This design was run with modified .lib files in place of the original ASAP7 PDK's. Gate delays, capacitances and power were changed (see the excerpt below), so these are not the results of the original ASAP7. The PDK's .lef, .gds and wire RC files are unchanged.

`src/rtl/sprite_rom_arb_pkg.sv`:
```
// Shared sprite package: arbiter parameter defaults, palette constants and
// small sizing helpers used by the sprite ROM arbiter and its sub-module.
package sprite_rom_arb_pkg;

    localparam int NREQ_DEF    = 4;
    localparam int ADDR_W_DEF  = 8;
    localparam int DATA_W_DEF  = 4;
    localparam int ROM_LAT_DEF = 1;
    localparam int ROM_LAT_MAX = 3;

    // Colour indices stored in the sprite image ROM; index 0 is see-through.
    typedef enum logic [3:0] {
        PAL_CLEAR   = 4'h0,
        PAL_BLACK   = 4'h1,
        PAL_WHITE   = 4'h2,
        PAL_RED     = 4'h3,
        PAL_GREEN   = 4'h4,
        PAL_BLUE    = 4'h5,
        PAL_YELLOW  = 4'h6,
        PAL_CYAN    = 4'h7,
        PAL_MAGENTA = 4'h8,
        PAL_ORANGE  = 4'h9,
        PAL_GREY    = 4'hA,
        PAL_DGREY   = 4'hB,
        PAL_LRED    = 4'hC,
        PAL_LGREEN  = 4'hD,
        PAL_LBLUE   = 4'hE,
        PAL_BROWN   = 4'hF
    } palette_e;

    localparam logic [11:0] PALETTE_RGB [16] = '{
        12'h000, 12'h000, 12'hFFF, 12'hF00,
        12'h0F0, 12'h00F, 12'hFF0, 12'h0FF,
        12'hF0F, 12'hF80, 12'h888, 12'h444,
        12'hF88, 12'h8F8, 12'h88F, 12'h840
    };

    function automatic logic [11:0] palette_rgb(input palette_e idx);
        return PALETTE_RGB[idx];
    endfunction

    function automatic bit palette_is_clear(input palette_e idx);
        return idx == PAL_CLEAR;
    endfunction

    // Width of a requester index; a single requester still needs one bit.
    function automatic int idx_w(input int n);
        return (n > 1) ? $clog2(n) : 1;
    endfunction

endpackage

```
`src/rtl/sprite_rom_arb_rr_pick.sv`:
```
// Combinational round-robin winner search with an optional fixed-priority
// override for requester 0 (the player ship).
module rr_pick
    import sprite_rom_arb_pkg::*;
#(
    parameter int NREQ  = NREQ_DEF,
    parameter int IDX_W = idx_w(NREQ)
) (
    input  logic [NREQ-1:0]  req,
    input  logic [IDX_W-1:0] last,
    input  logic             pri_en,
    output logic [NREQ-1:0]  pick,
    output logic [IDX_W-1:0] pick_idx,
    output logic             any
);

    int cand;

    // NOTE: every output gets a default before any branch, so no path can
    // leave a value unassigned and infer a latch.
    always_comb begin
        pick     = '0;
        pick_idx = '0;
        cand     = 0;
        any      = |req;
        if (pri_en && req[0]) begin
            pick[0] = 1'b1;
        end else begin
            // Walk from the farthest candidate inwards so the nearest one
            // after the pointer is the last hit and therefore the winner.
            for (int k = NREQ; k >= 1; k--) begin
                cand = (int'(last) + k) % NREQ;
                if (req[cand]) begin
                    pick       = '0;
                    pick[cand] = 1'b1;
                    pick_idx   = IDX_W'(cand);
                end
            end
        end
    end

endmodule

```
`src/rtl/sprite_rom_arb.sv`:
```
// Shared sprite image ROM arbiter: one grant per cycle, round-robin with an
// optional player-ship priority, responses tagged back through a pipeline.
module sprite_rom_arb
    import sprite_rom_arb_pkg::*;
#(
    parameter int NREQ    = NREQ_DEF,
    parameter int ADDR_W  = ADDR_W_DEF,
    parameter int DATA_W  = DATA_W_DEF,
    parameter int ROM_LAT = ROM_LAT_DEF
) (
    input  logic                   clock,
    input  logic                   reset,
    input  logic [NREQ-1:0]        req,
    input  logic [NREQ*ADDR_W-1:0] req_addr,
    input  logic                   pri_en,
    output logic [NREQ-1:0]        gnt,
    output logic [ADDR_W-1:0]      rom_addr,
    input  logic [DATA_W-1:0]      rom_q,
    output logic [NREQ-1:0]        rsp_valid,
    output logic [DATA_W-1:0]      rsp_data
);

    localparam int IDX_W = idx_w(NREQ);

    logic [IDX_W-1:0]  last_winner;
    logic [NREQ-1:0]   pick;
    logic [IDX_W-1:0]  pick_idx;
    logic              any;
    logic [ADDR_W-1:0] win_addr;

    // Stage 0 lines up with gnt; stage ROM_LAT lines up with valid rom_q.
    logic [ROM_LAT:0]  tag_v;
    logic [IDX_W-1:0]  tag_idx [ROM_LAT+1];

    rr_pick #(
        .NREQ  (NREQ),
        .IDX_W (IDX_W)
    ) u_rr_pick (
        .req      (req),
        .last     (last_winner),
        .pri_en   (pri_en),
        .pick     (pick),
        .pick_idx (pick_idx),
        .any      (any)
    );

    always_comb begin
        win_addr = req_addr[int'(pick_idx)*ADDR_W +: ADDR_W];
    end

    // NOTE: sequential state uses non-blocking assignments so every flop
    // samples the pre-edge values regardless of statement order.
    always_ff @(posedge clock or negedge reset) begin
        if (!reset) begin
            gnt         <= '0;
            rom_addr    <= '0;
            last_winner <= IDX_W'(NREQ - 1);
        end else begin
            gnt <= pick;
            if (any) begin
                rom_addr    <= win_addr;
                last_winner <= pick_idx;
            end
        end
    end

    always_ff @(posedge clock or negedge reset) begin
        if (!reset) begin
            tag_v <= '0;
        end else begin
            tag_v <= {tag_v[ROM_LAT-1:0], any};
        end
    end

    // NOTE: the index payload is left out of reset; it is only ever consumed
    // alongside its valid bit, which is cleared asynchronously.
    always_ff @(posedge clock) begin
        tag_idx[0] <= pick_idx;
        for (int k = 1; k <= ROM_LAT; k++) begin
            tag_idx[k] <= tag_idx[k-1];
        end
    end

    always_ff @(posedge clock or negedge reset) begin
        if (!reset) begin
            rsp_valid <= '0;
            rsp_data  <= '0;
        end else begin
            rsp_valid <= tag_v[ROM_LAT] ? (NREQ'(1) << tag_idx[ROM_LAT]) : '0;
            if (tag_v[ROM_LAT]) begin
                rsp_data <= rom_q;
            end
        end
    end

endmodule

```
`config.mk`:
```
export PLATFORM = asap7
export DESIGN_NAME = sprite_rom_arb
export DESIGN_NICKNAME = d
export VERILOG_FILES = /design/src/rtl/sprite_rom_arb_pkg.sv /design/src/rtl/sprite_rom_arb_rr_pick.sv /design/src/rtl/sprite_rom_arb.sv
export SDC_FILE = /design/constraint.sdc
export NUM_CORES = 1
export LEC_CHECK = 0
export ABC_AREA = 1
export BUFFER_PORTS_ARGS = -buffer_cell BUFx4_ASAP7_75t_R
export CAP_MARGIN = 30
export CORE_UTILIZATION = 54
export CORNER = WC
export DETAILED_ROUTE_END_ITERATION = 8
export PLACE_DENSITY = 0.79
export SYNTH_ARGS = -nofsm -noshare
export SYNTH_HDL_FRONTEND = slang
export SYNTH_SLANG_ARGS = --single-unit
export WC_NLDM_LIB_FILES = /design/modified/asap7sc7p5t_AO_RVT_SS_nldm_211120.lib /design/modified/asap7sc7p5t_INVBUF_RVT_SS_nldm_220122.lib /design/modified/asap7sc7p5t_OA_RVT_SS_nldm_211120.lib /design/modified/asap7sc7p5t_SIMPLE_RVT_SS_nldm_211120.lib /design/modified/asap7sc7p5t_SEQ_RVT_SS_nldm_220123.lib
```
`constraint.sdc`:
```
# times in ps, capacitances in fF
create_clock -name clock -period 320 [get_ports clock]
set_input_delay 64 -clock clock [delete_from_list [all_inputs] [get_ports clock]]
set_output_delay 64 -clock clock [all_outputs]
set_load 3 [all_outputs]
```
`asap7_excerpts/config.mk`:
```
# Some lines of asap7/config.mk
# A value set with ?= is a default, which the design's own settings replace.
export DONT_USE_CELLS          = *x1p*_ASAP7* *xp*_ASAP7*
export DONT_USE_CELLS          += SDF* ICG*
export IO_PLACER_H             ?= M4
export IO_PLACER_V             ?= M5
export MIN_ROUTING_LAYER       ?= M2
export MIN_CLK_ROUTING_LAYER   ?= M4
export MAX_ROUTING_LAYER       ?= M7
```
`asap7_excerpts/tech.lef`:
```
# Some lines of asap7/lef/asap7_tech_1x_201209.lef
LAYER M1
  TYPE ROUTING ;
  DIRECTION VERTICAL ;
  PITCH 0.036 ;
  WIDTH 0.018 ;
END M1
LAYER M2
  TYPE ROUTING ;
  DIRECTION HORIZONTAL ;
  WIDTH 0.018 ;
  PITCH 0.045 0.036 ;
END M2
LAYER M3
  TYPE ROUTING ;
  DIRECTION VERTICAL ;
  PITCH 0.036 ;
  WIDTH 0.018 ;
END M3
LAYER M4
  TYPE ROUTING ;
  DIRECTION HORIZONTAL ;
  PITCH 0.048 ;
  WIDTH 0.024 ;
END M4
LAYER M5
  TYPE ROUTING ;
  DIRECTION VERTICAL ;
  PITCH 0.048 ;
  WIDTH 0.024 ;
END M5
LAYER M6
  TYPE ROUTING ;
  DIRECTION HORIZONTAL ;
  PITCH 0.064 ;
  WIDTH 0.032 ;
END M6
LAYER M7
  TYPE ROUTING ;
  DIRECTION VERTICAL ;
  PITCH 0.064 ;
  WIDTH 0.032 ;
  TYPE ROUTING ;
  DIRECTION VERTICAL ;
END M7
# Some lines of asap7/lef/asap7sc7p5t_28_R_1x_220121a.lef
SITE asap7sc7p5t
  CLASS CORE ;
  SIZE 0.054 BY 0.270 ;
END asap7sc7p5t
```
`asap7_excerpts/setRC.tcl`:
```
# Some lines of asap7/setRC.tcl
# kohm/um and fF/um, for estimates until the routed wires are extracted.
set_layer_rc -layer M2 -resistance 4.62311E-02 -capacitance 1.84542E-01
set_layer_rc -layer M3 -resistance 3.63251E-02 -capacitance 1.53955E-01
set_layer_rc -layer M4 -resistance 2.03083E-02 -capacitance 1.89434E-01
set_layer_rc -layer M5 -resistance 1.93005E-02 -capacitance 1.71593E-01
set_layer_rc -layer M6 -resistance 1.18619E-02 -capacitance 1.76146E-01
set_layer_rc -layer M7 -resistance 1.25311E-02 -capacitance 1.47030E-01
set_wire_rc -signal -resistance 3.23151E-02 -capacitance 1.73323E-01
set_wire_rc -clock -resistance 5.13971E-02 -capacitance 1.44549E-01
```
`asap7_excerpts/modified/cells.lib`:
```
/* Modified .lib (not the original ASAP7 values) */
/* An excerpt, not the whole library; the values are the modified ones that the flow read. It holds,
   for a selection of cell families, the type with the most total area after synthesis of run 1. It
   also covers part of the worst setup path after layout of run 1. Delay tables are given for some
   arcs of that path, cut to the rows and columns near its slews and loads. The other tables are
   samples, cut to their first index points. Units and nominal conditions, the same in each file,
   are given once. Everything else is left out. */
/* /design/modified/asap7sc7p5t_AO_RVT_SS_nldm_211120.lib (modified) */
library (asap7sc7p5t_AO_RVT_SS_nldm_211120) {
  delay_model : table_lookup;
  capacitive_load_unit (1,ff);
  leakage_power_unit : "1pW";
  time_unit : "1ps";
  voltage_unit : "1V";
  input_threshold_pct_fall : 50;
  input_threshold_pct_rise : 50;
  nom_voltage : 0.63;
  output_threshold_pct_fall : 50;
  output_threshold_pct_rise : 50;
  slew_lower_threshold_pct_fall : 10;
  slew_lower_threshold_pct_rise : 10;
  slew_upper_threshold_pct_fall : 90;
  slew_upper_threshold_pct_rise : 90;
  lu_table_template (delay_template_7x7_x1) {
    variable_1 : input_net_transition;
    variable_2 : total_output_net_capacitance;
  }
  power_lut_template (power_template_7x7_x1) {
    variable_1 : input_transition_time;
    variable_2 : total_output_net_capacitance;
  }
  cell (AOI21x1_ASAP7_75t_R) {
    area : 0.11664;
    leakage_power () {
      value : 4015.47;
    }
    pin (Y) {
      direction : output;
      function : "(!A1 * !B) + (!A2 * !B)";
      timing () {
        related_pin : "A1";
        timing_sense : negative_unate;
        timing_type : combinational;
        cell_rise (delay_template_7x7_x1) {
          index_1 ("5, 10");
          index_2 ("0.36, 0.72, 1.44");
          values ( \
            "6.74492, 8.12151, 10.772", \
            "7.4107, 8.79732, 11.4862" \
          );
        }
      }
      internal_power () {
        related_pin : "B";
        when : "(!A1 * !A2)";
        rise_power (power_template_7x7_x1) {
          index_1 ("5, 10");
          index_2 ("0.36, 0.72, 1.44");
          values ( \
            "0.208678, 0.211233, 0.213719", \
            "0.205082, 0.206437, 0.209954" \
          );
        }
      }
    }
    pin (A1) {
      direction : input;
      capacitance : 1.07063;
      rise_capacitance : 1.06164;
      fall_capacitance : 1.07063;
    }
    pin (A2) {
      direction : input;
      capacitance : 0.920766;
      rise_capacitance : 0.920766;
      fall_capacitance : 0.918427;
    }
    pin (B) {
      direction : input;
      capacitance : 1.109;
      rise_capacitance : 1.109;
      fall_capacitance : 1.10681;
    }
  }
}
/* /design/modified/asap7sc7p5t_INVBUF_RVT_SS_nldm_220122.lib (modified) */
library (asap7sc7p5t_INVBUF_RVT_SS_nldm_211120) {
  lu_table_template (delay_template_7x7_x1) {
    variable_1 : input_net_transition;
    variable_2 : total_output_net_capacitance;
  }
  cell (BUFx3_ASAP7_75t_R) {
    area : 0.08748;
    pin (Y) {
      direction : output;
      function : "A";
      timing () {
        related_pin : "A";
        timing_sense : positive_unate;
        timing_type : combinational;
        cell_rise (delay_template_7x7_x1) {
          index_1 ("10, 20, 40");
          index_2 ("11.52, 23.04");
          values ( \
            "30.2255, 46.351", \
            "32.6433, 48.7707", \
            "37.0044, 53.1535" \
          );
        }
      }
    }
    pin (A) {
      direction : input;
      capacitance : 0.640601;
      rise_capacitance : 0.640545;
      fall_capacitance : 0.640601;
    }
  }
  cell (BUFx6f_ASAP7_75t_R) {
    area : 0.1458;
    leakage_power () {
      value : 6053.75;
    }
    pin (Y) {
      direction : output;
      function : "A";
    }
    pin (A) {
      direction : input;
      capacitance : 1.21997;
      rise_capacitance : 1.21997;
      fall_capacitance : 1.21864;
    }
  }
  cell (INVx1_ASAP7_75t_R) {
    area : 0.04374;
    leakage_power () {
      value : 806.16;
    }
    pin (Y) {
      direction : output;
      function : "!A";
      timing () {
        related_pin : "A";
        timing_sense : negative_unate;
        timing_type : combinational;
        cell_rise (delay_template_7x7_x1) {
          index_1 ("5, 10");
          index_2 ("0.72, 1.44");
          values ( \
            "8.04818, 11.8449", \
            "9.48146, 13.3043" \
          );
        }
      }
    }
    pin (A) {
      direction : input;
      capacitance : 0.538252;
      rise_capacitance : 0.538252;
      fall_capacitance : 0.537644;
    }
  }
}
/* /design/modified/asap7sc7p5t_OA_RVT_SS_nldm_211120.lib (modified) */
library (asap7sc7p5t_OA_RVT_SS_nldm_211120) {
  lu_table_template (delay_template_7x7_x1) {
    variable_1 : input_net_transition;
    variable_2 : total_output_net_capacitance;
  }
  cell (OAI21x1_ASAP7_75t_R) {
    area : 0.11664;
    leakage_power () {
      value : 2424.7;
    }
    pin (Y) {
      direction : output;
      function : "(!A1 * !A2) + (!B)";
      timing () {
        related_pin : "A2";
        timing_sense : negative_unate;
        timing_type : combinational;
        cell_rise (delay_template_7x7_x1) {
          index_1 ("5, 10, 20, 40");
          index_2 ("0.72, 1.44");
          values ( \
            "8.86038, 11.5861", \
            "9.66025, 12.3874", \
            "11.1587, 13.8993", \
            "13.5794, 16.6788" \
          );
        }
      }
    }
    pin (A1) {
      direction : input;
      capacitance : 1.13106;
      rise_capacitance : 1.13106;
      fall_capacitance : 1.12033;
    }
    pin (A2) {
      direction : input;
      capacitance : 0.961804;
      rise_capacitance : 0.961804;
      fall_capacitance : 0.959749;
    }
    pin (B) {
      direction : input;
      capacitance : 1.28432;
      rise_capacitance : 1.2833;
      fall_capacitance : 1.28432;
    }
  }
}
/* /design/modified/asap7sc7p5t_SIMPLE_RVT_SS_nldm_211120.lib (modified) */
library (asap7sc7p5t_SIMPLE_RVT_SS_nldm_211120) {
  lu_table_template (delay_template_7x7_x1) {
    variable_1 : input_net_transition;
    variable_2 : total_output_net_capacitance;
  }
  power_lut_template (power_template_7x7_x1) {
    variable_1 : input_transition_time;
    variable_2 : total_output_net_capacitance;
  }
  cell (AND2x4_ASAP7_75t_R) {
    area : 0.1458;
    pin (Y) {
      direction : output;
      function : "(A * B)";
      timing () {
        related_pin : "B";
        timing_sense : positive_unate;
        timing_type : combinational;
        cell_rise (delay_template_7x7_x1) {
          index_1 ("10, 20, 40");
          index_2 ("2.88, 5.76");
          values ( \
            "15.6041, 18.696", \
            "17.4392, 20.5213", \
            "20.8277, 23.9037" \
          );
        }
      }
    }
    pin (A) {
      direction : input;
      capacitance : 0.981397;
      rise_capacitance : 0.981397;
      fall_capacitance : 0.961264;
    }
    pin (B) {
      direction : input;
      capacitance : 0.942319;
      rise_capacitance : 0.941764;
      fall_capacitance : 0.942319;
    }
  }
  cell (AND3x1_ASAP7_75t_R) {
    area : 0.08748;
    leakage_power () {
      value : 1929.98;
    }
    pin (Y) {
      direction : output;
      function : "(A * B * C)";
    }
    pin (A) {
      direction : input;
      capacitance : 0.565128;
      rise_capacitance : 0.563457;
      fall_capacitance : 0.565128;
    }
    pin (B) {
      direction : input;
      capacitance : 0.526467;
      rise_capacitance : 0.526467;
      fall_capacitance : 0.517044;
    }
    pin (C) {
      direction : input;
      capacitance : 0.525653;
      rise_capacitance : 0.525653;
      fall_capacitance : 0.514409;
    }
  }
  cell (NAND3x1_ASAP7_75t_R) {
    area : 0.16038;
    leakage_power () {
      value : 2206.75;
    }
    pin (Y) {
      direction : output;
      function : "(!A) + (!B) + (!C)";
      timing () {
        related_pin : "C";
        timing_sense : negative_unate;
        timing_type : combinational;
        cell_fall (delay_template_7x7_x1) {
          index_1 ("20, 40, 80");
          index_2 ("0.72, 1.44");
          values ( \
            "9.27214, 11.0691", \
            "11.1485, 13.178", \
            "13.654, 16.0621" \
          );
        }
      }
      internal_power () {
        related_pin : "C";
        rise_power (power_template_7x7_x1) {
          index_1 ("5, 10");
          index_2 ("0.72, 1.44, 2.88");
          values ( \
            "0.525233, 0.525728, 0.52612", \
            "0.520516, 0.520929, 0.521916" \
          );
        }
      }
    }
    pin (A) {
      direction : input;
      capacitance : 0.952187;
      rise_capacitance : 0.951318;
      fall_capacitance : 0.952187;
    }
    pin (B) {
      direction : input;
      capacitance : 0.925177;
      rise_capacitance : 0.925177;
      fall_capacitance : 0.890535;
    }
    pin (C) {
      direction : input;
      capacitance : 0.884231;
      rise_capacitance : 0.884231;
      fall_capacitance : 0.842804;
    }
  }
  cell (NOR2x1_ASAP7_75t_R) {
    area : 0.08748;
    leakage_power () {
      value : 2515.71;
    }
    pin (Y) {
      direction : output;
      function : "(!A * !B)";
      timing () {
        related_pin : "A";
        timing_sense : negative_unate;
        timing_type : combinational;
        cell_rise (delay_template_7x7_x1) {
          index_1 ("5, 10");
          index_2 ("0.72, 1.44, 2.88");
          values ( \
            "8.50627, 11.3428, 16.954", \
            "9.50185, 12.3595, 17.9937" \
          );
        }
      }
    }
    pin (A) {
      direction : input;
      capacitance : 0.742762;
      rise_capacitance : 0.721343;
      fall_capacitance : 0.742762;
    }
    pin (B) {
      direction : input;
      capacitance : 0.754967;
      rise_capacitance : 0.754967;
      fall_capacitance : 0.753605;
    }
  }
  cell (OR3x1_ASAP7_75t_R) {
    area : 0.08748;
    leakage_power () {
      value : 1934.8;
    }
    pin (Y) {
      direction : output;
      function : "(A) + (B) + (C)";
      timing () {
        related_pin : "A";
        timing_sense : positive_unate;
        timing_type : combinational;
        cell_rise (delay_template_7x7_x1) {
          index_1 ("5, 10, 20");
          index_2 ("0.72, 1.44");
          values ( \
            "10.2029, 12.7877", \
            "11.1279, 13.7254", \
            "12.9725, 15.5562" \
          );
        }
      }
    }
    pin (A) {
      direction : input;
      capacitance : 0.455819;
      rise_capacitance : 0.455819;
      fall_capacitance : 0.455204;
    }
    pin (B) {
      direction : input;
      capacitance : 0.424049;
      rise_capacitance : 0.418576;
      fall_capacitance : 0.424049;
    }
    pin (C) {
      direction : input;
      capacitance : 0.424482;
      rise_capacitance : 0.417067;
      fall_capacitance : 0.424482;
    }
  }
  cell (TIEHIx1_ASAP7_75t_R) {
    area : 0.04374;
    leakage_power () {
      value : 2.66331;
    }
    pin (H) {
      direction : output;
      function : "1";
    }
  }
}
/* /design/modified/asap7sc7p5t_SEQ_RVT_SS_nldm_220123.lib (modified) */
library (asap7sc7p5t_SEQ_RVT_SS_nldm_220123) {
  lu_table_template (delay_template_7x7) {
    variable_1 : input_net_transition;
    variable_2 : total_output_net_capacitance;
  }
  power_lut_template (passive_power_template_7x1) {
    variable_1 : input_transition_time;
  }
  cell (DFFASRHQNx1_ASAP7_75t_R) {
    area : 0.37908;
    leakage_power () {
      value : 8329.13;
    }
    pin (QN) {
      direction : output;
      function : "IQN";
      timing () {
        related_pin : "CLK";
        timing_sense : non_unate;
        timing_type : rising_edge;
        cell_fall (delay_template_7x7) {
          index_1 ("40, 80, 160");
          index_2 ("2.88, 5.76");
          values ( \
            "69.8082, 82.1268", \
            "76.44, 88.7712", \
            "85.836, 98.169" \
          );
        }
      }
    }
    pin (CLK) {
      direction : input;
      capacitance : 0.368885;
      rise_capacitance : 0.368885;
      fall_capacitance : 0.368387;
      internal_power () {
        when : "(!D * !RESETN * !SETN * !QN)";
        rise_power (passive_power_template_7x1) {
          index_1 ("5, 10, 20");
          values ( \
            "0.159201, 0.158022, 0.156155" \
          );
        }
      }
    }
    pin (D) {
      direction : input;
      capacitance : 0.448639;
      rise_capacitance : 0.448639;
      fall_capacitance : 0.443439;
    }
    pin (RESETN) {
      direction : input;
      capacitance : 0.598421;
      rise_capacitance : 0.598421;
      fall_capacitance : 0.595906;
    }
    pin (SETN) {
      direction : input;
      capacitance : 0.872448;
      rise_capacitance : 0.872448;
      fall_capacitance : 0.872015;
    }
    ff (IQN,IQNN) {
      clear : "!SETN";
      clocked_on : "CLK";
      next_state : "!D";
      preset : "!RESETN";
    }
  }
}
```
(results with the modified .lib)
# ---- Yosys cells after proc, flatten, opt, wreduce, memory -nomap -nowiden
# Memories as Yosys holds them, arrays and structs flattened.
# Index checks and enable logic that the tools add are counted.
dict set report word_totals {
  input_bits 43
  n_memories 1
  mem_bits_rw 4
  register_bits 24
  out_inout_bits 20
}
# name depth word_bits read_ports rd_clocked_by_memory_dff write_ports line
set memory_table {}
lappend memory_table {tag_idx 2 2 2 0 2 sprite_rom_arb.sv:33} ;# logic [IDX_W-1:0] tag_idx [ROM_LAT+1];
dict set report classes {
  add_sub_neg 4
  muxes 32
  shift 2
  n_lt_le_gt_ge 8
  reduce_logical 10
  bitwise_logic 4
}
# operator n
set op_table {}
lappend op_table {{variable part select 32 x 6 -> 8 bit} 1}
lappend op_table {{2-to-1 mux 4 bit} 5}
lappend op_table {{less-than comparator 3 x 4 -> 1 bit (second input constant)} 4}
lappend op_table {{2-to-1 mux 1 bit} 13}
lappend op_table {{>= comparator 3 x 1 -> 1 bit (second input constant)} 4}
lappend op_table {{2-to-1 mux 2 bit} 5}
lappend op_table {{binary-select mux 1 bit (select 2 bit)} 4}
lappend op_table {{demux 1 bit (select 2 bit)} 4}
lappend op_table {{OR reduction 2 bit} 4}
lappend op_table {{logical AND 1 bit} 5}
lappend op_table {{adder 2 x 1 -> 2 bit (second input constant)} 2}
lappend op_table {{adder 2 bit (second input constant)} 2}
lappend op_table {{AND 1 bit (first input constant)} 4}
lappend op_table {{OR reduction 4 bit} 1}
lappend op_table {{<< shifter 1 x 2 -> 4 bit (first input constant)} 1}
lappend op_table {{2-to-1 mux 3 bit} 1}

# ---- Depth between registers and ports, before layout
# Gate-level depths: netlist of run 1.
dict set report logic_depth {
  word_depth 12
  mapped_depth 14
  mapped_depth_nobuf 12
}

# ---- Hierarchy
# A second synthesis of run 1 with hierarchy kept.
dict set report unflattened {
  cells_unflattened 239
  area_unflattened_um2 30.239
}
# mod cells_per_inst seq_area_each_um2 area_each_um2 instances
set modules_own_cells {}
lappend modules_own_cells {sprite_rom_arb 157 10.264 21.228 1}
lappend modules_own_cells {rr_pick 82 0.000 9.010 1}

# ---- Worst setup path after synthesis of run 1
# OpenSTA, ideal clock, no wires.
dict set report synth_path {
  path_kind {register to register}
  startpoint {register last_winner[0]}
  endpoint {register rom_addr[6]}
  path_slack_ps 30.5
  arrival_ps 269.5
  period_less_slack_ps 289.5
  stages_incl_launch_ff 14
  setup_ps 20.0
  cell_sequence {DFFASRHQNx1 INVx4 BUFx12f NAND2x2 AOI21x1 NOR2x2 AOI21x1 INVx2 AOI21x1 BUFx6f OAI21x1 NAND3x1 NAND2x1 OAI21x1}
}
dict set report synth_between {
  elab_chain_cells 10
  elab_cells_between_ends 22
}
# element line
set synth_rtl {}
lappend synth_rtl {{from (decl)} sprite_rom_arb.sv:25} ;# logic [IDX_W-1:0] last_winner;
lappend synth_rtl {{from (signal assigned)} sprite_rom_arb.sv:57} ;# last_winner <= IDX_W'(NREQ - 1);
lappend synth_rtl {{from (signal assigned)} sprite_rom_arb.sv:62} ;# last_winner <= pick_idx;
lappend synth_rtl {{adder 2 x 1 -> 2 bit} sprite_rom_arb_rr_pick.sv:32} ;# cand = (int'(last) + k) % NREQ;
lappend synth_rtl {{binary-select mux 1 bit (select 2 bit)} sprite_rom_arb_rr_pick.sv:33} ;# if (req[cand]) begin
lappend synth_rtl {{2-to-1 mux 1 bit (implied by the code) (2 in a row)} sprite_rom_arb_rr_pick.sv:33}
lappend synth_rtl {{2-to-1 mux 2 bit (3 in a row)} sprite_rom_arb_rr_pick.sv:33}
lappend synth_rtl {{2-to-1 mux 2 bit (*)} sprite_rom_arb_rr_pick.sv:33}
lappend synth_rtl {{2-to-1 mux 2 bit (*)} sprite_rom_arb_rr_pick.sv:26} ;# if (pri_en && req[0]) begin
lappend synth_rtl {{variable part select 32 x 6 -> 8 bit (*)} sprite_rom_arb.sv:48} ;# win_addr = req_addr[int'(pick_idx)*ADDR_W +: ADDR_W];
lappend synth_rtl {{to (signal assigned)} sprite_rom_arb.sv:61} ;# rom_addr <= win_addr;
lappend synth_rtl {{to (decl)} sprite_rom_arb.sv:17} ;# output logic [ADDR_W-1:0] rom_addr,
# Mark *: on every way between the ends. The rest lies on a longest branch, timed or not. The select of a mux whose other input is x is not followed.
# A chain may end at the register's enable or synchronous reset.

# ---- Final worst setup path of run 1
dict set report layout_path {
  startpoint {register last_winner[0]}
  endpoint {register rom_addr[2]}
}
# The elaborated chain is that of the path after synthesis.

# ---- Use of the excerpt's cells after synthesis of run 1
# cell_type n area_um2
set synth_cells_by_type {}
lappend synth_cells_by_type {DFFASRHQNx1 24 9.098}
lappend synth_cells_by_type {NAND3x1 16 2.566}
lappend synth_cells_by_type {AOI21x1 18 2.100}
lappend synth_cells_by_type {OAI21x1 18 2.100}
lappend synth_cells_by_type {INVx1 30 1.312}
lappend synth_cells_by_type {NOR2x1 12 1.050}
lappend synth_cells_by_type {OR3x1 9 0.787}
lappend synth_cells_by_type {BUFx6f 5 0.729}
lappend synth_cells_by_type {AND3x1 7 0.612}
lappend synth_cells_by_type {AND2x4 1 0.146}
lappend synth_cells_by_type {BUFx3 1 0.087}
lappend synth_cells_by_type {TIEHIx1 1 0.044}
lappend synth_cells_by_type {{other types (20)} 85 9.652}
lappend synth_cells_by_type {total 227 30.283}

# ---- Worst setup path after layout of run 1, arc by arc
# Loads are pin plus wire capacitance. Wire resistance can move a delay away from a plain table lookup.
dict set report layout_path_start {
  path_kind {register to register}
  launch_clk_at_ps 47.5
}
# cell_type arc edges wire_delay_in_ps input_transition_ps output_load_fF arc_delay_ps out_arrival_ps
set layout_arcs {}
lappend layout_arcs {DFFASRHQNx1 CLK->QN rise->fall 0.0 43.7 4.69 77.9 125.5}
lappend layout_arcs {BUFx2 A->Y fall->fall 0.4 48.8 8.84 39.7 165.6}
lappend layout_arcs {NAND2x1 A->Y fall->rise 2.1 36.5 1.54 17.8 185.5}
lappend layout_arcs {NAND2x2 A->Y rise->fall 0.1 20.3 3.17 10.4 196.0}
lappend layout_arcs {NAND2x1 A->Y fall->rise 0.1 11.4 2.14 14.9 211.0}
lappend layout_arcs {AND2x4 B->Y rise->rise 0.1 23.0 4.81 19.9 231.0}
lappend layout_arcs {OA21x2 A1->Y rise->rise 0.3 14.0 4.73 26.6 257.9}
lappend layout_arcs {BUFx3 A->Y rise->rise 0.2 25.7 14.40 37.1 295.3}
lappend layout_arcs {NAND3x1 C->Y rise->fall 1.8 50.9 1.16 13.1 310.2}
lappend layout_arcs {NAND3x1 B->Y fall->rise 0.1 14.9 0.92 12.6 322.9}
lappend layout_arcs {NAND2x1 B->Y rise->fall 0.1 18.1 1.48 9.4 332.3}
lappend layout_arcs {OAI21x1 A2->Y fall->rise 0.2 15.9 0.53 9.8 342.4}
dict set report layout_path_end {
  arrival_ps 342.4
  required_time_ps 354.4
  path_slack_ps 12.0
}

(results with the modified .lib)
==> results.md, run 1 <==
* Site Rows at 27
* Io pins at 63
* Pleak at 591 nW
* 1st-pass router iterations at 3
* Chip Height at 9.49 microns
* Final Hold Fails at 0
* Detailed-route via count at 2225
* Setup repair bufs after CTS at 0
* HPWL after DPL at 469 microns
* DRC at 0
* Setup violators final at 0
* Gr ovfl total at 0
* Die Span X at 9.49 microns
* Max-cap viol count at 0
* Full die area at 90.0 sq um
* Vias in the first global route at 2078
* Unique cell type count in the Yosys netlist at 32
* Busiest layer in global routing: M2
* CORE AREA at 54.3 sq um
* CTS Hold Buffers Added at 0
* R2r worst-path depth at 11
* Post-synthesis sequential area ratio at 0.339
* PostCTS Resize Cnt at 0
* WL/cell at 1.57 microns
* Tot Pwr at 0.672 mW
* Worst Setup Path Type: flop to flop
* Worst EP arrival at 342 ps
* Max IR drop VDD at 5.50 mV
* Final wirelength at 577 microns
* Synth Warn # at 1
* FF+latch count, synth at 28
* Clock Pin Slew Worst Setup and Hold Paths at 44 ps
* Worst setup slack after placement at 17.2 ps
* M3 usage at 0.160
* RD Place Congestion at 0.523
* Reg2reg end: rom_addr[2]$_DFFE_PN0P_
* Ant diodes at 0
* Crit share post-route at 0.962
* Syn Inst Count at 227
* Pwr Density at 17400 mW/mm^2
* CTS max path bufs at 2
* Post-layout min period at 308 ps
* Unrepaired setup endpoints after global routing: no
* Hold Path Class: input port to async pin
* Crit path launch type: flop
* Avg Cell Area, Syn at 0.133 sq um
* Share of cells above drive strength 1 at 0.319
* Slew @ Worst Pin at 107 ps
* Reg2Reg Setup Slack at 12 ps
* Pin count of the biggest net entering global routing at 25
* Initial core utilization at 0.557
* CP Capture Type: flop
* DRT antenna net count at 0
* GRT M4 Usage at 0.0170
* Fin nets at 357
* Worst-Skew Late Latency at 48 ps
* CTS H-tree depth at 1
* Synth-to-Final Area Change at 27.3%
* Iter 0 DRT Violations at 49
* Port Buffer Count at 62
* Worst R2R Start: last_winner[0]$_DFFE_PN1P_
* Crit path required time at 354 ps
* CTS tree: built
* Worst setup margin at 12.0 ps
* Critical path peak fanout at 16
* Setup Skew at 5.77 ps
* Cell Area, Synth at 30.3 sq um
* M2 Use GR at 0.190
* Vias/cell at 6.06
* Fmax at 3250 MHz
* Total CTS buffers at 3
* CTS sink count at 28
* Root Buffer: BUFx2
* Slew margin rel. at 0.665
* Total GRT Usage at 0.0829
* Core Util, Final at 0.710
* Setup TNS at 0 ps
* Status: finished clean
* Fin. max-slew vios at 0
* Global-route wire length before repair at 955 microns
==> logic make-up after synthesis <==
group | share of synthesized area
AND/OR/NAND/NOR | 0.325
AO/OA/AOI/OAI | 0.223
buffers and inverters | 0.112
flip-flops | 0.339
other | 0.00144
==> report_power, final <==
part,internal [mW],switching (mW)
Clock,0.0112,0.0215
Combinational,0.251,0.276
Sequential,0.0967,0.0150
Total,0.359,0.313
==> stage by stage <==
| step | hold slack [ps] | std cells | instance area (sq um) |
|---|---|---|---|
| 3_5_place_dp | 37.9 | 363 | 38.3 |
| 3_3_place_gp | 37.2 | 363 | 38.3 |
| 4_1_cts | 23.7 | 367 | 38.6 |
| 2_1_floorplan | 37.1 | 250 | 31.3 |
| 6_report | 21.2 | 367 | 38.6 |
| 5_1_grt | 21.1 | 367 | 38.6 |
==> per-layer routing <==
metal	wire length, microns	up-vias	share of wire
M1	-	885	-
M2	214	1164	0.37
M3	281	139	0.49
M4	50	37	0.087
M5	30	0	0.052
M6	0	0	0
M7	0	-	0
==> flip-flops by register name (all words and copies together) (netlist names) <==
| name | count |
|---|---|
| tag_v | 2 |
| gnt | 4 |
| tag_idx | 4 |
| rsp_data | 4 |
| rsp_valid | 4 |
| rom_addr | 8 |
| last_winner | 2 |
==> synthesized netlist by cell type, drive strengths merged <==
cell type | number | area (sq um)
DFFHQN | 4 | 1.17
INV | 35 | 1.75
NOR3 | 1 | 0.160
OR2 | 1 | 0.0875
BUF | 11 | 1.65
TIEHI | 1 | 0.0437
AOI21 | 18 | 2.10
AND3 | 7 | 0.612
NAND3 | 16 | 2.57
AO21 | 18 | 1.59
NOR2 | 13 | 1.20
AO221 | 2 | 0.292
OA21 | 3 | 0.306
OAI21 | 18 | 2.10
AO22 | 1 | 0.131
AND2 | 3 | 0.321
DFFASRHQN | 24 | 9.10
NAND2 | 39 | 3.99
OR4 | 1 | 0.102
OR3 | 9 | 0.787
OA211 | 2 | 0.233
==> worst max path at each step <==
stage / startpoint / endpoint / slack, ps / cells after the start
global route: last_winner[0]$_DFFE_PN1P_ / rom_addr[3]$_DFFE_PN0P_ / 3 / 11
finish: last_winner[0]$_DFFE_PN1P_ / rom_addr[2]$_DFFE_PN0P_ / 12 / 11
detailed placement: last_winner[0]$_DFFE_PN1P_ / rom_addr[3]$_DFFE_PN0P_ / 17 / 11
CTS: last_winner[0]$_DFFE_PN1P_ / rom_addr[3]$_DFFE_PN0P_ / 15 / 11
global placement: last_winner[0]$_DFFE_PN1P_ / rom_addr[2]$_DFFE_PN0P_ / 21 / 11
floorplan: last_winner[0]$_DFFE_PN1P_ / rom_addr[6]$_DFFE_PN0P_ / 30 / 13
==> worst max-delay path: stages, from the launching register on <==
cell         delay [ps]
DFFASRHQNx1          78
BUFx2                40
NAND2x1              18
NAND2x2              10
NAND2x1              15
AND2x4               20
OA21x2               27
BUFx3                37
NAND3x1              13
NAND3x1              13
NAND2x1               9
OAI21x1              10
==> cell type report <==
| cell class | instances | area [sq um] |
|---|---|---|
| sequential | 28 | 10.3 |
| fill | 303 | 15.8 |
| clock buffer | 3 | 0.219 |
| tie | 24 | 1.05 |
| multi-input combinational | 152 | 16.6 |
| inverter | 35 | 1.75 |
| clock inverter | 1 | 0.0729 |
| timing repair buffer | 70 | 7.06 |
| tap | 54 | 1.57 |
==> cell usage in the layout, fill, tap and decap left out, types with 2 or more instances in the layout <==
cell type / synthesis / final
AND2x2: 2 / 2
AND3x1: 7 / 7
AO21x1: 17 / 17
AO221x1: 2 / 2
AOI21x1: 18 / 18
BUFx2: 1 / 7
BUFx3: 1 / 2
BUFx4: 0 / 62
DFFASRHQNx1: 24 / 24
DFFHQNx1: 4 / 4
INVx1: 30 / 30
INVx2: 2 / 2
INVx4: 2 / 2
NAND2x1: 29 / 29
NAND2x2: 10 / 10
NAND3x1: 16 / 16
NOR2x1: 12 / 12
OA211x2: 2 / 2
OA21x2: 3 / 3
OAI21x1: 18 / 18
OR3x1: 9 / 9
TIEHIx1: 1 / 24
(Power assumes the default switching activity.)
==> run 2: changes to the inputs <==
--- a/config.mk
+++ b/config.mk
@@ -12,6 +12,7 @@
 export CORNER = WC
 export DETAILED_ROUTE_END_ITERATION = 8
 export PLACE_DENSITY = 0.79
+export RECOVER_POWER = 50
 export SYNTH_ARGS = -nofsm -noshare
 export SYNTH_HDL_FRONTEND = slang
 export SYNTH_SLANG_ARGS = --single-unit
(results with the modified .lib)
==> results.md, run 2 (synthesis results as in run 1) <==
* Dpl cells at 363
* Pin count of the biggest net entering global routing at 25
* Chip Height at 9.49 microns
* RD Place Congestion at 0.523
* Worst EP arrival at 342 ps
* WL M3 at 281 microns
* Fin. max-slew vios at 0
* CTS max path bufs at 2
* DRT antenna net count at 0
* Hold Path Class: input port to async pin
* Reg with most FFs: rom_addr
* WP buf/inv at 2
* Detailed-route via count at 2225
* Most frequent cells in the layout: 61 x BUFx4, 30 x INVx1, 29 x NAND2x1, 24 x DFFASRHQNx1, 24 x TIEHIx1
* Iter 0 DRT Violations at 49
* Post-layout min period at 308 ps
* Total CTS buffers at 3
* HPWL after DPL at 469 microns
* Pleak at 591 nW
* Slew @ Worst Pin at 107 ps
* CP cell instances: BUFx2, NAND2x1, NAND2x2, NAND2x1, AND2x4, OA21x2, BUFx3, NAND3x1, NAND3x1, NAND2x1, OAI21x1
* Initial core utilization at 0.557
* Worst R2R Start: last_winner[0]$_DFFE_PN1P_
* DRC at 0
* Final wirelength at 577 microns
* Reg2Reg Setup Slack at 12 ps
* Crit path required time at 354 ps
* Root Buffer: BUFx2
* Unrepaired setup endpoints after global routing: no
* Total GRT Usage at 0.0829
* Worst Setup Path Type: flop to flop
* Final Hold Fails at 0
* CP max-delay cell: DFFASRHQNx1
* M2 Wirelength at 214 microns
* Worst path max stage delay at 78 ps
* Slew margin rel. at 0.665
* Crit share post-route at 0.962
* Vias/cell at 6.06
* R2r worst-path depth at 11
* Max layer used: M5
* Critical path peak fanout at 16
* Critical path's top delay family: simple AND/OR/NAND/NOR gates
* CTS H-tree depth at 1
* CTS Hold Buffers Added at 0
* Io pins at 63
* Crit path launch type: flop
* Ant diodes at 0
* Worst setup margin at 12.0 ps
* Setup TNS at 0 ps
* CORE AREA at 54.3 sq um
* 1st-pass router iterations at 3
* CTS tree: built
* PostCTS Resize Cnt at 0
* Port Buffer Count at 62
* CP Capture Type: flop
* Max IR drop VDD at 5.50 mV
* Global-route wire length before repair at 955 microns
* Commonest non-fill, non-tap cell in the layout: BUFx4
* Final Non-Filler Cells at 367
* Max reg flops at 8
* Hold_ws at 26.8 ps
* Fmax at 3250 MHz
* Setup violators final at 0
* Die Span X at 9.49 microns
* CTS sink count at 28
* Full die area at 90.0 sq um
* Pwr Density at 17400 mW/mm^2
* Worst setup slack after placement at 17.2 ps
* Setup Skew at 5.77 ps
* Vias in the first global route at 2078
* Wire length on M4 at 50 microns
* Status: finished clean
* WL/cell at 1.57 microns
* Max-cap viol count at 0
* Gr ovfl total at 0
* Setup repair bufs after CTS at 0
* Fin nets at 357
* CP most frequent cell: NAND2x1
* Share of cells above drive strength 1 at 0.319
* Site Rows at 27
* Clock Pin Slew Worst Setup and Hold Paths at 44 ps
* Synth-to-Final Area Change at 27.2%
* Reg2reg end: rom_addr[2]$_DFFE_PN0P_
* Worst-Skew Late Latency at 48 ps
## run 2: cell count changes in the layout (fill, tap and decap cells not counted)
cell | previous run | this run
BUFx2 | 7 | 8
BUFx4 | 62 | 61
## run 2: metrics by stage
stage	utilization	instance area [sq um]	power (mW)
after global placement	0.705	38.3	0.637
after CTS	0.710	38.6	0.673
final	0.709	38.5	0.672
after global routing	0.709	38.5	0.697
after detailed placement	0.705	38.3	0.642
after floorplan	-	31.3	0.571
## run 2: cell type report
class	count	area, sq um
clock buffer	3	0.219
clock inverter	1	0.0729
fill	304	15.8
inverter	35	1.75
multi-input combinational	152	16.6
sequential	28	10.3
tap	54	1.57
tie	24	1.05
timing repair buffer	70	7.03
## run 2: routing by layer
metal | global-route usage | vias to the layer above
M7 | 0 | -
M6 | 0 | 0
M5 | 0.0374 | 0
M4 | 0.0170 | 37
M3 | 0.160 | 139
M2 | 0.190 | 1164
M1 | - | 885
## run 2: how the worst max path moves through the flow
| stage | from | to | slack [ps] | cells after the start |
|---|---|---|---|---|
| after floorplan | last_winner[0]$_DFFE_PN1P_ | rom_addr[6]$_DFFE_PN0P_ | 30 | 13 |
| after global placement | last_winner[0]$_DFFE_PN1P_ | rom_addr[2]$_DFFE_PN0P_ | 21 | 11 |
| after detailed placement | last_winner[0]$_DFFE_PN1P_ | rom_addr[3]$_DFFE_PN0P_ | 17 | 11 |
| after CTS | last_winner[0]$_DFFE_PN1P_ | rom_addr[3]$_DFFE_PN0P_ | 15 | 11 |
| after global routing | last_winner[0]$_DFFE_PN1P_ | rom_addr[3]$_DFFE_PN0P_ | 3 | 11 |
| final | last_winner[0]$_DFFE_PN1P_ | rom_addr[2]$_DFFE_PN0P_ | 12 | 11 |
## run 2: worst register-to-register path: stages, from the launching register on
cell,delay [ps]
DFFASRHQNx1,78
BUFx2,40
NAND2x1,20
NAND2x2,11
NAND2x1,15
AND2x4,20
OA21x2,27
BUFx3,37
NAND3x1,15
NAND3x1,13
NAND2x1,9
OAI21x1,10
## run 2: where the power goes
group	internal, mW	switching, mW	leakage, nW
sequential	0.0967	0.0150	147
clock	0.0112	0.0215	4.24
combinational	0.251	0.276	439
